$ cat config.mk
export PLATFORM = ihp-sg13g2
export DESIGN_NAME = fp_alu_issuer_flat
export DESIGN_NICKNAME = d
export VERILOG_FILES = /design/src/rtl/fp_alu_issuer_if.sv /design/src/rtl/fp_alu_issuer.sv /design/src/flat_wrapper.sv
export SDC_FILE = /design/constraint.sdc
export NUM_CORES = 1
export LEC_CHECK = 0
export ABC_AREA = 1
export ABC_CLOCK_PERIOD_IN_PS = 1100
export BUFFER_PORTS_ARGS = -buffer_cell sg13g2_buf_2
export CAP_MARGIN = 20
export CORE_ASPECT_RATIO = 1.1
export CORE_MARGIN = 22
export CORE_UTILIZATION = 36
export CTS_CLUSTER_SIZE = 6
export DETAILED_ROUTE_END_ITERATION = 16
export PLACE_DENSITY = 0.64
export SKIP_CTS_REPAIR_TIMING = 1
export SYNTH_ARGS = -nofsm -noshare
export SYNTH_HDL_FRONTEND = slang
export SYNTH_SLANG_ARGS = --single-unit
$ cat constraint.sdc
create_clock -name clk -period 1.1 [get_ports clk]
set_clock_uncertainty 0.2 [all_clocks]
set_input_delay 0.22 -clock clk [delete_from_list [all_inputs] [get_ports clk]]
set_output_delay 0.22 -clock clk [all_outputs]
set_load 0.1 [all_outputs]
$ cat src/rtl/fp_alu_issuer_if.sv
// Command and response handshake channels of the FP ALU issuer.
// The issuer is the slave: it accepts commands and returns results.
interface fp_alu_issuer_if;
  logic        cmd_valid;
  logic        cmd_ready;
  logic [63:0] cmd_r;
  logic [63:0] cmd_s;
  logic [3:0]  cmd_op;
  logic [3:0]  cmd_tag;

  logic        rsp_valid;
  logic        rsp_ready;
  logic [63:0] rsp_y;
  logic [5:0]  rsp_status;
  logic [3:0]  rsp_tag;

  modport master (
    output cmd_valid, cmd_r, cmd_s, cmd_op, cmd_tag,
    input  cmd_ready,
    input  rsp_valid, rsp_y, rsp_status, rsp_tag,
    output rsp_ready
  );

  modport slave (
    input  cmd_valid, cmd_r, cmd_s, cmd_op, cmd_tag,
    output cmd_ready,
    output rsp_valid, rsp_y, rsp_status, rsp_tag,
    input  rsp_ready
  );
endinterface

$ cat src/rtl/fp_alu_issuer.sv
// Sequential front end for the combinational 64-bit FP ALU: buffers commands,
// holds ALU operands for SETTLE cycles, captures Y/Status and returns them in order.
module fp_alu_issuer #(
  parameter int DEPTH  = 4,
  parameter int SETTLE = 1
) (
  input  logic                     clk,
  input  logic                     reset_n,
  fp_alu_issuer_if.slave           bus,
  output logic [63:0]              alu_r,
  output logic [63:0]              alu_s,
  output logic [3:0]               alu_op,
  input  logic [63:0]              alu_y,
  input  logic [5:0]               alu_status,
  output logic [5:0]               flags,
  output logic [$clog2(DEPTH):0]   count,
  output logic                     busy
);

  localparam int PW = $clog2(DEPTH);
  localparam int CW = PW + 1;

  typedef struct packed {
    logic [63:0] r;
    logic [63:0] s;
    logic [3:0]  op;
    logic [3:0]  tag;
  } cmd_t;

  typedef enum logic [1:0] {
    ST_IDLE,
    ST_SETTLE,
    ST_HOLD
  } state_t;

  state_t        state;
  cmd_t          mem [DEPTH];
  cmd_t          cmd_in;
  cmd_t          head;
  logic [PW-1:0] wr_ptr;
  logic [PW-1:0] rd_ptr;
  logic [3:0]    settle_cnt;
  logic [3:0]    tag_q;
  logic          push;
  logic          pop;

  assign cmd_in        = '{r: bus.cmd_r, s: bus.cmd_s, op: bus.cmd_op, tag: bus.cmd_tag};
  assign head          = mem[rd_ptr];
  assign bus.cmd_ready = (count < CW'(DEPTH));
  assign push          = bus.cmd_valid && bus.cmd_ready;
  // The FSM is the only consumer: pop from IDLE, or from HOLD on the response handshake.
  assign pop           = (count != '0) &&
                         ((state == ST_IDLE) || ((state == ST_HOLD) && bus.rsp_ready));
  assign busy          = (state != ST_IDLE) || (count != '0);

  // NOTE: FIFO storage has no reset; occupancy is governed by the reset pointers and count.
  always_ff @(posedge clk) begin
    if (push) mem[wr_ptr] <= cmd_in;
  end

  // NOTE: all sequential state uses non-blocking assignments so every register samples pre-edge values.
  always_ff @(posedge clk or negedge reset_n) begin
    if (!reset_n) begin
      wr_ptr <= '0;
      rd_ptr <= '0;
      count  <= '0;
    end else begin
      if (push) wr_ptr <= wr_ptr + PW'(1);
      if (pop)  rd_ptr <= rd_ptr + PW'(1);
      count <= count + CW'(push) - CW'(pop);
    end
  end

  always_ff @(posedge clk or negedge reset_n) begin
    if (!reset_n) begin
      state          <= ST_IDLE;
      alu_r          <= '0;
      alu_s          <= '0;
      alu_op         <= '0;
      tag_q          <= '0;
      settle_cnt     <= '0;
      bus.rsp_valid  <= 1'b0;
      bus.rsp_y      <= '0;
      bus.rsp_status <= '0;
      bus.rsp_tag    <= '0;
      flags          <= '0;
    end else begin
      // Operands change only here, so they stay put through SETTLE and HOLD.
      if (pop) begin
        alu_r      <= head.r;
        alu_s      <= head.s;
        alu_op     <= head.op;
        tag_q      <= head.tag;
        settle_cnt <= 4'(SETTLE);
      end

      case (state)
        ST_IDLE: begin
          if (pop) state <= ST_SETTLE;
        end
        ST_SETTLE: begin
          settle_cnt <= settle_cnt - 4'd1;
          if (settle_cnt == 4'd1) begin
            bus.rsp_y      <= alu_y;
            bus.rsp_status <= alu_status;
            bus.rsp_tag    <= tag_q;
            flags          <= alu_status;
            bus.rsp_valid  <= 1'b1;
            state          <= ST_HOLD;
          end
        end
        ST_HOLD: begin
          if (bus.rsp_ready) begin
            bus.rsp_valid <= 1'b0;
            state         <= pop ? ST_SETTLE : ST_IDLE;
          end
        end
        default: state <= ST_IDLE;
      endcase
    end
  end

endmodule
$ cat src/flat_wrapper.sv
// flat-port wrapper written by rule: the top's interface ports become plain ports
module fp_alu_issuer_flat 
#(
  parameter int DEPTH  = 4,
  parameter int SETTLE = 1
)
  (clk, reset_n, alu_r, alu_s, alu_op, alu_y, alu_status, flags, count, busy, bus_cmd_valid, bus_cmd_r, bus_cmd_s, bus_cmd_op, bus_cmd_tag, bus_cmd_ready, bus_rsp_valid, bus_rsp_y, bus_rsp_status, bus_rsp_tag, bus_rsp_ready);
  fp_alu_issuer_if bus_i ();
  input  logic clk;
  input  logic reset_n;
  output logic [63:0] alu_r;
  output logic [63:0] alu_s;
  output logic [3:0] alu_op;
  input  logic [63:0] alu_y;
  input  logic [5:0] alu_status;
  output logic [5:0] flags;
  output logic [$clog2(DEPTH):0] count;
  output logic busy;
  input wire logic [$bits(bus_i.cmd_valid)-1:0] bus_cmd_valid;
  input wire logic [$bits(bus_i.cmd_r)-1:0] bus_cmd_r;
  input wire logic [$bits(bus_i.cmd_s)-1:0] bus_cmd_s;
  input wire logic [$bits(bus_i.cmd_op)-1:0] bus_cmd_op;
  input wire logic [$bits(bus_i.cmd_tag)-1:0] bus_cmd_tag;
  output wire logic [$bits(bus_i.cmd_ready)-1:0] bus_cmd_ready;
  output wire logic [$bits(bus_i.rsp_valid)-1:0] bus_rsp_valid;
  output wire logic [$bits(bus_i.rsp_y)-1:0] bus_rsp_y;
  output wire logic [$bits(bus_i.rsp_status)-1:0] bus_rsp_status;
  output wire logic [$bits(bus_i.rsp_tag)-1:0] bus_rsp_tag;
  input wire logic [$bits(bus_i.rsp_ready)-1:0] bus_rsp_ready;
  assign bus_i.cmd_valid = bus_cmd_valid;
  assign bus_i.cmd_r = bus_cmd_r;
  assign bus_i.cmd_s = bus_cmd_s;
  assign bus_i.cmd_op = bus_cmd_op;
  assign bus_i.cmd_tag = bus_cmd_tag;
  assign bus_cmd_ready = bus_i.cmd_ready;
  assign bus_rsp_valid = bus_i.rsp_valid;
  assign bus_rsp_y = bus_i.rsp_y;
  assign bus_rsp_status = bus_i.rsp_status;
  assign bus_rsp_tag = bus_i.rsp_tag;
  assign bus_i.rsp_ready = bus_rsp_ready;
  fp_alu_issuer #(.DEPTH(DEPTH), .SETTLE(SETTLE)) u_core (.clk(clk), .reset_n(reset_n), .bus(bus_i), .alu_r(alu_r), .alu_s(alu_s), .alu_op(alu_op), .alu_y(alu_y), .alu_status(alu_status), .flags(flags), .count(count), .busy(busy));
endmodule
; ---- Word level (Yosys, flattened, before mapping)
; Memories as Yosys holds them, arrays and structs flattened. A register that Yosys moved wholly into a read port is not among the register bits.
; Index checks and enable logic that the tools add are counted.
[word_totals]
register_bits = 88
ramBits = 544
inputBits = 210
word_cells = 48
memories = 1
[memory_table]
columns = name, depth, word_bits, read_ports, rd_ports_with_merged_regs, write_ports, line
row1 = u_core.mem, 4, 136, 1, 1, 1, fp_alu_issuer.sv:37  ; cmd_t mem [DEPTH];
[classes]
n_addsub = 5
n_lt_le_gt_ge = 1
eq_ne = 6
n_mux = 12
n_reduce_logical = 14
[ops]
columns = op, count
row1 = 4-bit two-way mux, 2
row2 = 2-bit two-way mux, 3
row3 = 2-bit one-hot mux with 3 select lines, 1
row4 = 3-bit AND reduction, 2
row5 = 2-bit nonzero test, 3
row6 = 1-bit two-way mux, 5
row7 = 2-bit by 1-bit adder with 2-bit output (second input constant), 2
row8 = 4-bit by 1-bit == test with 1-bit output (second input constant), 1
row9 = 2-bit by 1-bit inequality test with 1-bit output (second input constant), 2
row10 = 4-bit by 1-bit subtractor with 4-bit output (second input constant), 1
row11 = 3-bit by 1-bit adder with 3-bit output, 1
row12 = 1-bit logical AND, 3
row13 = 3-bit < comparator (second input constant), 1
row14 = 3-bit nonzero test, 1
row15 = 3-bit by 1-bit subtractor with 3-bit output, 1
row16 = 2-bit by 1-bit == test with 1-bit output (second input constant), 1
row17 = 2-bit == test (second input constant), 1
row18 = 2-bit zero test, 1
row19 = 1-bit logical OR, 2
row20 = 2-bit inequality test (second input constant), 1
row21 = 1-bit one-hot mux with 2 select lines, 1
row22 = 2-bit AND reduction, 1
row23 = 1-bit zero test, 1

; ---- Logic depth before layout (Yosys ltp)
; Gate-level depths: netlist (run 1).
[logic_depth]
word_depth = 7
ltp_mapped = 10

; ---- Worst setup path before layout (run 1)
; Ideal clock, no wire load.
[synth_path]
path_type = reg2out
start = register u_core.count[2]
end = output port busy
arrival_ns = 1.432
required_time_ns = 0.680
setup_slack_ns = -0.752
stages_incl_launch_ff = 3
path_cell_list = dfrbpq_1 nor2_2 nand4_1
[synth_via]
elab_chain_cells = 2
[synth_lines]
columns = element, line
row1 = start: declaration, fp_alu_issuer.sv:16  ; output logic [$clog2(DEPTH):0] count,
row2 = start signal: assignment, fp_alu_issuer.sv:70  ; count <= count + CW'(push) - CW'(pop);
row3 = 3-bit nonzero test, fp_alu_issuer.sv:54  ; assign busy = (state != ST_IDLE) || (count != '0);
row4 = 1-bit logical OR, fp_alu_issuer.sv:54
row5 = end: declaration, flat_wrapper.sv:18  ; output logic busy;
; No other way between the ends.

; ---- Worst setup path in the final report (run 1)
[layout_path]
start = register u_core.count[2]
end = memory u_core.mem[2][97] (netlist bit)
[layout_via]
elab_chain_cells = 4
[layout_lines]
columns = element, line
row1 = 3-bit < comparator, fp_alu_issuer.sv:49  ; assign bus.cmd_ready = (count < CW'(DEPTH));
row2 = 1-bit logical AND, fp_alu_issuer.sv:50  ; assign push = bus.cmd_valid && bus.cmd_ready;
row3 = 1-bit two-way mux, fp_alu_issuer.sv:58  ; if (push) mem[wr_ptr] <= cmd_in;
row4 = 1-bit two-way mux (implied by the code), fp_alu_issuer.sv:58
row5 = end: declaration, fp_alu_issuer.sv:37
; No other way between the ends.

==> flow_summary.ini, run 1 <==
[routing]
drtPass1Iterations = 5
wl_metal3_mm = 63.7
wl_per_cell_um = 26.0
wl_metal2_mm = 77.6
drt_iter0_markers = 1167
drtAntennaViolNets = 0
via_per_inst = 5.33
via_count = 29500
metal4_wirelength_mm = 2.76
drt-total-wl_mm = 144
remaining_drc_errors = 0

[sta]
rsz0062_at_grt = true
max_slew.worst_pin.slew_ps = 242
setup_slack_ps = -449
maxSlewViolCount = 0
slew_headroom_pct = 90.4
setup_viol = 984
fanout_violations = 1
timing.final.crit_period_ps = 1550
hold-worst-slack_ps = 51.3
fin_crit_sh_pct = 141
hold_viol = 0
fin_tns_setup_ps = -240910
clock.fmax_ghz = 0.646

[hold_path]
hold_start = bus_cmd_valid
hold_class = in2reg
min_path_cells = 4
worstHoldEndpoint = u_core.wr_ptr[0]

[clock_network]
cts_tree = built
h-tree-depth = 5
clock_sinks = 768
cts-root-buf = buf_16
clkSlewWorstSetupHoldPaths_ps = 20
clock_latency_ps = 410
cts_buffers = 177
clockBufferDepth = 4

[layout]
nNetsFinal = 5747
fin_util_pct = 49.5
n_antenna_cell = 0
syn2layout_area_growth_pct = 37.2
layout-drive-gt1-share_pct = 29.9
layoutNonFillerInstCount = 5538
final_area_sq_mm = 0.0943

[critical_path]
required_ps = 1190
worst-path-buf-inv = 9
reg2reg_slack_ps = -450
start_kind = register
cpMostUsedCell = buf_16
reg2reg_to = u_core.mem[2][97]
worstPathArrival_ps = 1640
slowest_delay_ps = 200
r2r_start = u_core.count[2]
crit_type = reg2reg
slowest_stage = dfrbpq_2
critical_path.top_delay_family = buffers and inverters
endpoint_kind = register
worst-r2r-cell-count = 12
cp_cell_sequence = buf_8 -> inv_8 -> nand2_2 -> inv_8 -> buf_1 -> nand3_1 -> buf_2 -> buf_16 -> buf_16 -> buf_16 -> buf_16 -> o21ai_1
cp_max_fo = 8

[global_route]
grt_max_degree = 17
first_global_vias = 28900
grtUsageTotal_pct = 7.31
grt_overflow_total = 0
grt_pass1_wl_mm = 201
grt_antenna_before_repair = 0

[floorplanning]
dieArea_sq_mm = 0.231
chipWidth_um = 461
num_rows = 121
start_util_pct = 36.1
ioPinCount = 428
coreArea_sq_mm = 0.190
taps = 0
fp.dieH_um = 502

[place]
gp_congestion = 0.521
dp_hpwl_mm = 102
pre_cts_slack_ps = -532
dp_cells = 5074
postPlaceCellArea_sq_mm = 0.0777
io_buffer_count = 427

[pwr]
cellLeakagePower_nw = 6960
p_total_mw = 149
pwr_density_cell_mw_per_mm2 = 1580
vdd_drop_max_mv = 64.0

[synth]
syn_inst = 3776
ys_warn_count = 1
syn_area_sq_mm = 0.0687
synth_cell_type_count = 25
ys_seq_area_share_pct = 54.7
avgSynthCellArea_sq_um = 18.2
yosys_register_bits = 768

[run]
maxCapViolCount = 0

[outcome]
status = finished with violations
violations = fanout limit, setup timing
## tightest hold or removal path: cells and delay by family
family	cells	cell delay, ps
buf+inv	2	230
xor+xnor	1	80
simple gates	1	70
## worst max-delay path by stage
stage	startpoint	to	slack, ps	cells past startpoint
final	u_core.count[2]	u_core.mem[2][97]	-450	12
after global placement	bus_cmd_valid	u_core.mem[1][114]	-350	9
after floorplan	u_core.count[2]	busy	-600	2
after detailed placement	u_core.rd_ptr[0]	u_core.alu_r[2]	-530	10
after global routing	u_core.count[2]	busy	-520	5
after CTS	u_core.rd_ptr[0]	u_core.alu_r[2]	-580	10
## cells in the mapped netlist
cell type	number	share of area (%)
nand2b_1	1	0.013
nor2_2	1	0.016
tiehi	1	0.011
a21oi_1	139	1.8
nor3_2	1	0.024
o21ai_1	1167	15
buf_4	39	0.82
a21oi_2	1	0.021
buf_1	7	0.074
a21o_1	1	0.018
nand2_2	483	7.6
inv_8	3	0.079
buf_8	47	1.6
nor3_1	1	0.013
buf_16	125	8.2
nor4_2	1	0.032
nand4_1	3	0.048
nand2_1	291	3.1
buf_2	55	0.73
xnor2_1	4	0.084
inv_1	486	3.8
nand3_1	8	0.11
nor2_1	137	1.4
inv_2	6	0.063
dfrbpq_1	768	55
## power breakdown
| group | switching (mW) | internal [mW] |
|---|---|---|
| Clock | 9.97 | 23.4 |
| Combinational | 32.1 | 22.9 |
| Sequential | 5.22 | 55.8 |
| Total | 47.3 | 102 |
## layout make-up
cell class,count,area [sq um]
fill,10300,96100
sequential,768,37700
timing repair buffer,1312,21200
multi-input combinational,2239,20600
clock buffer,180,8050
tie,544,3950
inverter,495,2750
## cells in the final DEF, fill, tap and decap left out, types with 3 or more instances in the layout
cell type / instances
nand4_1: 3
nand2_1: 275
dfrbpq_2: 43
a21oi_1: 120
buf_8: 221
buf_2: 470
nand2_2: 499
inv_2: 3
dfrbpq_1: 725
tiehi: 544
inv_8: 3
inv_4: 3
inv_1: 486
nand3_1: 8
buf_1: 201
a21oi_2: 20
buf_4: 93
dlygate4sd3_1: 208
buf_16: 299
xnor2_1: 4
nor2_1: 137
o21ai_1: 1167
## layer usage
layer,part of all wire [%],vias to the layer above,track usage (%)
Metal1,-,15800,-
Metal2,54,13300,17.3
Metal3,44,403,12.3
Metal4,1.9,4,0.0558
Metal5,0.015,-,0
## sequential cells by signal, summed over array words and instances, names as in the netlist
signal	count
u_core.mem	544
u_core.alu_r	64
u_core.alu_s	64
u_core.bus.rsp_y	64
u_core.bus.rsp_status	6
u_core.alu_op	4
u_core.bus.rsp_tag	4
u_core.settle_cnt	4
u_core.tag_q	4
u_core.count	3
u_core.rd_ptr	2
u_core.state	2
u_core.wr_ptr	2
u_core.bus.rsp_valid	1
## kinds of logic (layout without fill, tap and decap cells)
logic type,Yosys count,in the layout,synth area share [%]
DFF,768,768,54.7
and+or+nand+nor,927,927,12.4
AOI/OAI and AO/OA,1308,1308,17.3
other,1,544,0.0106
buffers and inverters,768,1987,15.5
xor gates and xnor gates,4,4,0.0845
Note: power is estimated with default switching activity, not from simulation.
==> run 2: changes to the inputs <==
--- a/config.mk
+++ b/config.mk
@@ -11,11 +11,12 @@
 export CAP_MARGIN = 20
 export CORE_ASPECT_RATIO = 1.1
 export CORE_MARGIN = 22
-export CORE_UTILIZATION = 36
+export CORE_UTILIZATION = 30
 export CTS_CLUSTER_SIZE = 6
 export DETAILED_ROUTE_END_ITERATION = 16
-export PLACE_DENSITY = 0.64
+export PLACE_DENSITY = 0.57
 export SKIP_CTS_REPAIR_TIMING = 1
 export SYNTH_ARGS = -nofsm -noshare
 export SYNTH_HDL_FRONTEND = slang
 export SYNTH_SLANG_ARGS = --single-unit
+export TNS_END_PERCENT = 50
==> run 2 against run 1 <==
The flow still finishes with violations (fanout limit, setup timing). Clock-buffer cell count grew 2. Sequential power is essentially flat. Sequential cell count is the same. Combinational power grew 9.3%. Die area grew 18%. Cell area grew 4.1%. Clock power is essentially flat. Critical path type unchanged. Largest cell class unchanged.
==> flow_summary.ini, run 2 (synthesized netlist as in run 1, its figures left out) <==
[critical_path]
reg2reg_to = u_core.mem[0][120]
worstPathArrival_ps = 1630
slowest_stage = dfrbpq_2
cp_max_fo = 7
cpMostUsedCell = buf_16
startpoint = u_core.count[2]
start_kind = register
worst-path-buf-inv = 9
endpoint_kind = register
required_ps = 1180
worst-r2r-cell-count = 12
crit_type = reg2reg
reg2reg_slack_ps = -460
critical_path.top_delay_family = buffers and inverters
cp_cell_sequence = buf_8 -> inv_8 -> nand2_2 -> inv_8 -> nand3_1 -> buf_8 -> buf_16 -> buf_16 -> buf_16 -> buf_16 -> buf_8 -> o21ai_1
slowest_delay_ps = 190
r2r_start = u_core.count[2]

[hold_path]
hold_start = bus_cmd_valid
worstHoldEndpoint = u_core.count[1]
min_path_cells = 7
hold_class = in2reg

[pwr]
power_frac_seq_pct = 39.4
p_switching_mw = 48.3
cellLeakagePower_nw = 9090
p_comb_share_pct = 38.9
vdd_drop_max_mv = 27.8
pwr_density_cell_mw_per_mm2 = 1570
power.internal_mw = 106
clockPowerShare_pct = 21.7
p_sw_share_pct = 31.3

[sta]
timing.final.crit_period_ps = 1560
maxSlewViolCount = 0
hold_viol = 0
fin_tns_setup_ps = -234230
rsz0062_at_grt = true
clock.fmax_ghz = 0.643
slew_headroom_pct = 89.7
max_slew.worst_pin.slew_ps = 258
fin_crit_sh_pct = 141
setup_slack_ps = -456
hold-worst-slack_ps = 32.2
fanout_violations = 1
setup_viol = 983

[layout]
fillerInstances = 13200
layout-drive-gt1-share_pct = 30.8
multiInputGateArea_sq_mm = 0.0208
final_area_sq_mm = 0.0982
ff_latch_area_sq_mm = 0.0376
final_cell_mix = o21ai_1 (1,167), dfrbpq_1 (756), tiehi (544)
n_antenna_cell = 0
top_register = u_core.mem
largest_register_ffs = 544
layoutNonFillerInstCount = 5608
syn2layout_area_growth_pct = 42.8
mostFrequentLayoutCell = o21ai_1
nNetsFinal = 5815

[clock_network]
h-tree-depth = 5
cts_buffers = 177
cts-root-buf = buf_16
clockBufferDepth = 4
clock_sinks = 768
cts_tree = built
clock_latency_ps = 420
clkSlewWorstSetupHoldPaths_ps = 20

[place]
dp_hpwl_mm = 106
dp_cells = 5134
io_buffer_count = 427
pre_cts_slack_ps = -847
gp_congestion = 0.565
postPlaceCellArea_sq_mm = 0.0790

[floorplanning]
ioPinCount = 428
coreArea_sq_mm = 0.228
start_util_pct = 30.2
fp.dieH_um = 546
num_rows = 132
taps = 0
dieArea_sq_mm = 0.273
chipWidth_um = 500

[routing]
wl_metal3_mm = 71.8
wl_metal2_mm = 73.2
remaining_drc_errors = 0
metal4_wirelength_mm = 1.13
drt_iter0_markers = 1000
drtPass1Iterations = 4
drtAntennaViolNets = 0
wl_per_cell_um = 26.0
via_per_inst = 5.20
via_count = 29200
drt-total-wl_mm = 146

[run]
maxCapViolCount = 0

[global_route]
grtUsageTotal_pct = 6.42
grt_overflow_total = 0
grt_pass1_wl_mm = 207
grt_antenna_before_repair = 0
grt_max_degree = 17
first_global_vias = 29800

[outcome]
status = finished with violations
violations = fanout limit, setup timing
-- run 2: area by class of cell --
cell class	count	share of cell area, %
flip-flops and latches	768	38.3
repair buffers	1380	25.4
multi-input cells	2239	21.2
clock buffers	182	8.21
tie cells	544	4.02
inverters	495	2.80
-- run 2: metrics by stage --
step	utilization, %	power [mW]
3_5_place_dp	34.7	111
3_3_place_gp	34.7	110
4_1_cts	38.3	145
6_report	43.2	154
5_1_grt	43.2	161
2_1_floorplan	-	97.3
-- run 2: worst max path at each step --
stage | to | depth (start not counted)
global placement | u_core.alu_r[48] | 10
floorplan | busy | 2
CTS | u_core.mem[0][6] | 11
finish | u_core.mem[0][120] | 12
detailed placement | u_core.mem[0][6] | 11
global route | u_core.mem[0][120] | 12
-- run 2: power by group through the flow --
stage / clock, mW / combinational, mW / sequential, mW
2_1_floorplan: 0 / 26.1 / 71.1
3_3_place_gp: 0 / 49.1 / 60.7
3_5_place_dp: 0 / 49.7 / 60.9
4_1_cts: 33.9 / 49.9 / 60.7
5_1_grt: 35.1 / 64.6 / 61.7
6_report: 33.5 / 60.1 / 60.7
-- run 2: metal layers --
metal	part of all wire, %	GRT usage (%)
Metal2	50	13.6
Metal3	49	12.1
Metal4	0.77	0.0350
Metal5	0.0075	0
-- run 2: worst reg2reg max path: stages, from the launching register on --
cell      delay [ps]
dfrbpq_2         190
buf_8             90
inv_8             30
nand2_2          100
inv_8             50
nand3_1          130
buf_8            130
buf_16            80
buf_16            90
buf_16            90
buf_16            80
buf_8             80
o21ai_1          100
==> run 3: changes to the inputs <==
--- a/config.mk
+++ b/config.mk
@@ -6,7 +6,7 @@
 export NUM_CORES = 1
 export LEC_CHECK = 0
 export ABC_AREA = 1
-export ABC_CLOCK_PERIOD_IN_PS = 1100
+export ABC_CLOCK_PERIOD_IN_PS = 1600
 export BUFFER_PORTS_ARGS = -buffer_cell sg13g2_buf_2
 export CAP_MARGIN = 20
 export CORE_ASPECT_RATIO = 1.1
@@ -14,7 +14,7 @@
 export CORE_UTILIZATION = 30
 export CTS_CLUSTER_SIZE = 6
 export DETAILED_ROUTE_END_ITERATION = 16
-export PLACE_DENSITY = 0.57
+export PLACE_DENSITY = 0.55
 export SKIP_CTS_REPAIR_TIMING = 1
 export SYNTH_ARGS = -nofsm -noshare
 export SYNTH_HDL_FRONTEND = slang
==> constraint.sdc (replaced) <==
create_clock -name clk -period 1.6 [get_ports clk]
set_clock_uncertainty 0.2 [all_clocks]
set_input_delay 0.32 -clock clk [delete_from_list [all_inputs] [get_ports clk]]
set_output_delay 0.32 -clock clk [all_outputs]
set_load 0.1 [all_outputs]
==> run 3 against run 2 <==
Power down 38%. Sequential cell count unchanged. The flow finishes with violations (fanout limit). Via count down 2.8%. Sequential share of layout area increased by 5.3 points.
==> flow_summary.ini, run 3 (synthesized netlist as in run 1, its figures left out) <==
[floorplanning]
num_rows = 132
start_util_pct = 30.2
fp.dieH_um = 546
chipWidth_um = 500
taps = 0
ioPinCount = 428
coreArea_sq_mm = 0.228
dieArea_sq_mm = 0.273

[pwr]
pwr_density_cell_mw_per_mm2 = 1110
vdd_drop_max_mv = 42.9
cellLeakagePower_nw = 9480

[hold_path]
hold_start = bus_cmd_tag[0]
hold_class = in2reg
worstHoldEndpoint = u_core.mem[2][0]
min_path_cells = 3

[routing]
remaining_drc_errors = 0
drtPass1Iterations = 5
drt-total-wl_mm = 140
wl_per_cell_um = 25.9
drtAntennaViolNets = 0
via_per_inst = 5.23
drt_iter0_markers = 1005
via_count = 28400

[critical_path]
start_kind = input port
slowest_stage = dlygate4sd3_1
required_ps = 1680
reg2reg_to = u_core.mem[2][45]
reg2reg_slack_ps = 90
endpoint_kind = register
r2r_start = u_core.count[2]
crit_type = in2reg
cp_cell_sequence = dlygate4sd3_1 -> buf_2 -> nand2_2 -> inv_8 -> nand3_1 -> buf_1 -> buf_4 -> buf_8 -> buf_1 -> o21ai_1
cpMostUsedCell = buf_1
worstPathArrival_ps = 1630
slowest_delay_ps = 350
worst-path-buf-inv = 7
worst-r2r-cell-count = 10
critical_path.top_delay_family = buffers and inverters
cp_max_fo = 8

[place]
pre_cts_slack_ps = -220
dp_hpwl_mm = 105
gp_congestion = 0.562
io_buffer_count = 427

[sta]
hold-worst-slack_ps = 37.7
max_slew.worst_pin.slew_ps = 268
slew_headroom_pct = 89.3
timing.final.crit_period_ps = 1550
fin_crit_sh_pct = 96.9
hold_viol = 0
fanout_violations = 1
clock.fmax_ghz = 0.645
rsz0062_at_grt = true
maxSlewViolCount = 0
setup_slack_ps = 48.8
setup_viol = 0

[outcome]
violations = fanout limit
status = finished with violations

[layout]
layout-drive-gt1-share_pct = 25.3
final_cell_mix = o21ai_1 (1,167), dfrbpq_1 (763), buf_2 (548)
n_antenna_cell = 0
largest_register_ffs = 544
syn2layout_area_growth_pct = 25.3
nNetsFinal = 5628
mostFrequentLayoutCell = o21ai_1
top_register = u_core.mem

[global_route]
grt_max_degree = 17
grt_antenna_before_repair = 0
grt_pass1_wl_mm = 203
grtUsageTotal_pct = 6.33
grt_overflow_total = 0
first_global_vias = 29100

[clock_network]
clkSlewWorstSetupHoldPaths_ps = 30
clockBufferDepth = 4
cts-root-buf = buf_16
h-tree-depth = 5
cts_buffers = 177
clock_sinks = 768
cts_tree = built
clock_latency_ps = 420

[run]
maxCapViolCount = 0
run 3: cell types whose count changed in the layout (fill, tap and decap cells not counted), moves of 7 or more:
cell	previous run	this run
buf_16	402	181
buf_2	496	548
nand2_1	278	291
buf_4	68	75
a21oi_2	51	1
dfrbpq_2	12	5
buf_1	197	295
a21oi_1	89	139
dfrbpq_1	756	763
buf_8	191	65
nand2_2	496	483
run 3: worst max path at each step:
stage | from | endpoint | slack (ps) | cells past startpoint
global placement | bus_cmd_valid | u_core.mem[1][130] | -40 | 8
finish | bus_cmd_valid | u_core.mem[2][45] | 50 | 10
CTS | u_core.count[2] | u_core.mem[3][131] | -110 | 10
global route | u_core.count[1] | busy | -40 | 3
detailed placement | bus_cmd_valid | u_core.mem[3][131] | -220 | 10
floorplan | u_core.count[2] | busy | -200 | 2
run 3: tightest hold or removal path, cell delays in order:
cell and delay (ps):
buf_2 90, inv_1 120, o21ai_1 90
run 3: cell type report:
type                    instances  area (sq um)
repair buffers               1193         13300
multi-input cells            2239         20500
tie cells                     544          3950
inverters                     495          2750
clock buffers                 180          8050
fillers                     14100        141000
flip-flops and latches        768         37600
run 3: power by group:
part           internal (mW)  switching, mW
clock                   16.1           6.92
sequential              38.3           3.36
combinational           9.92           20.9
total                   64.3           31.2
run 3: stage by stage:
stage / area (sq um) / total power [mW] / instances / setup TNS [ps] / util (%)
after floorplan: 72700 / 66.9 / 4319 / -200 / -
after global placement: 74400 / 71.8 / 5010 / -106 / 32.7
after detailed placement: 74500 / 72.2 / 5017 / -8020 / 32.7
after CTS: 82500 / 95.6 / 5197 / -1750 / 36.3
after global routing: 86200 / 100 / 5419 / -161 / 37.9
final: 86200 / 95.5 / 5419 / 0 / 37.9
run 3: metal layers:
layer / part of all wire, % / vias up / wire [um] / GRT usage, %
Metal3: 50 / 238 / 70800 / 11.9
Metal5: 0.021 / - / 29 / 0
Metal4: 0.97 / 3 / 1350 / 0
Metal2: 49 / 12600 / 68100 / 13.4
Metal1: - / 15500 / - / -
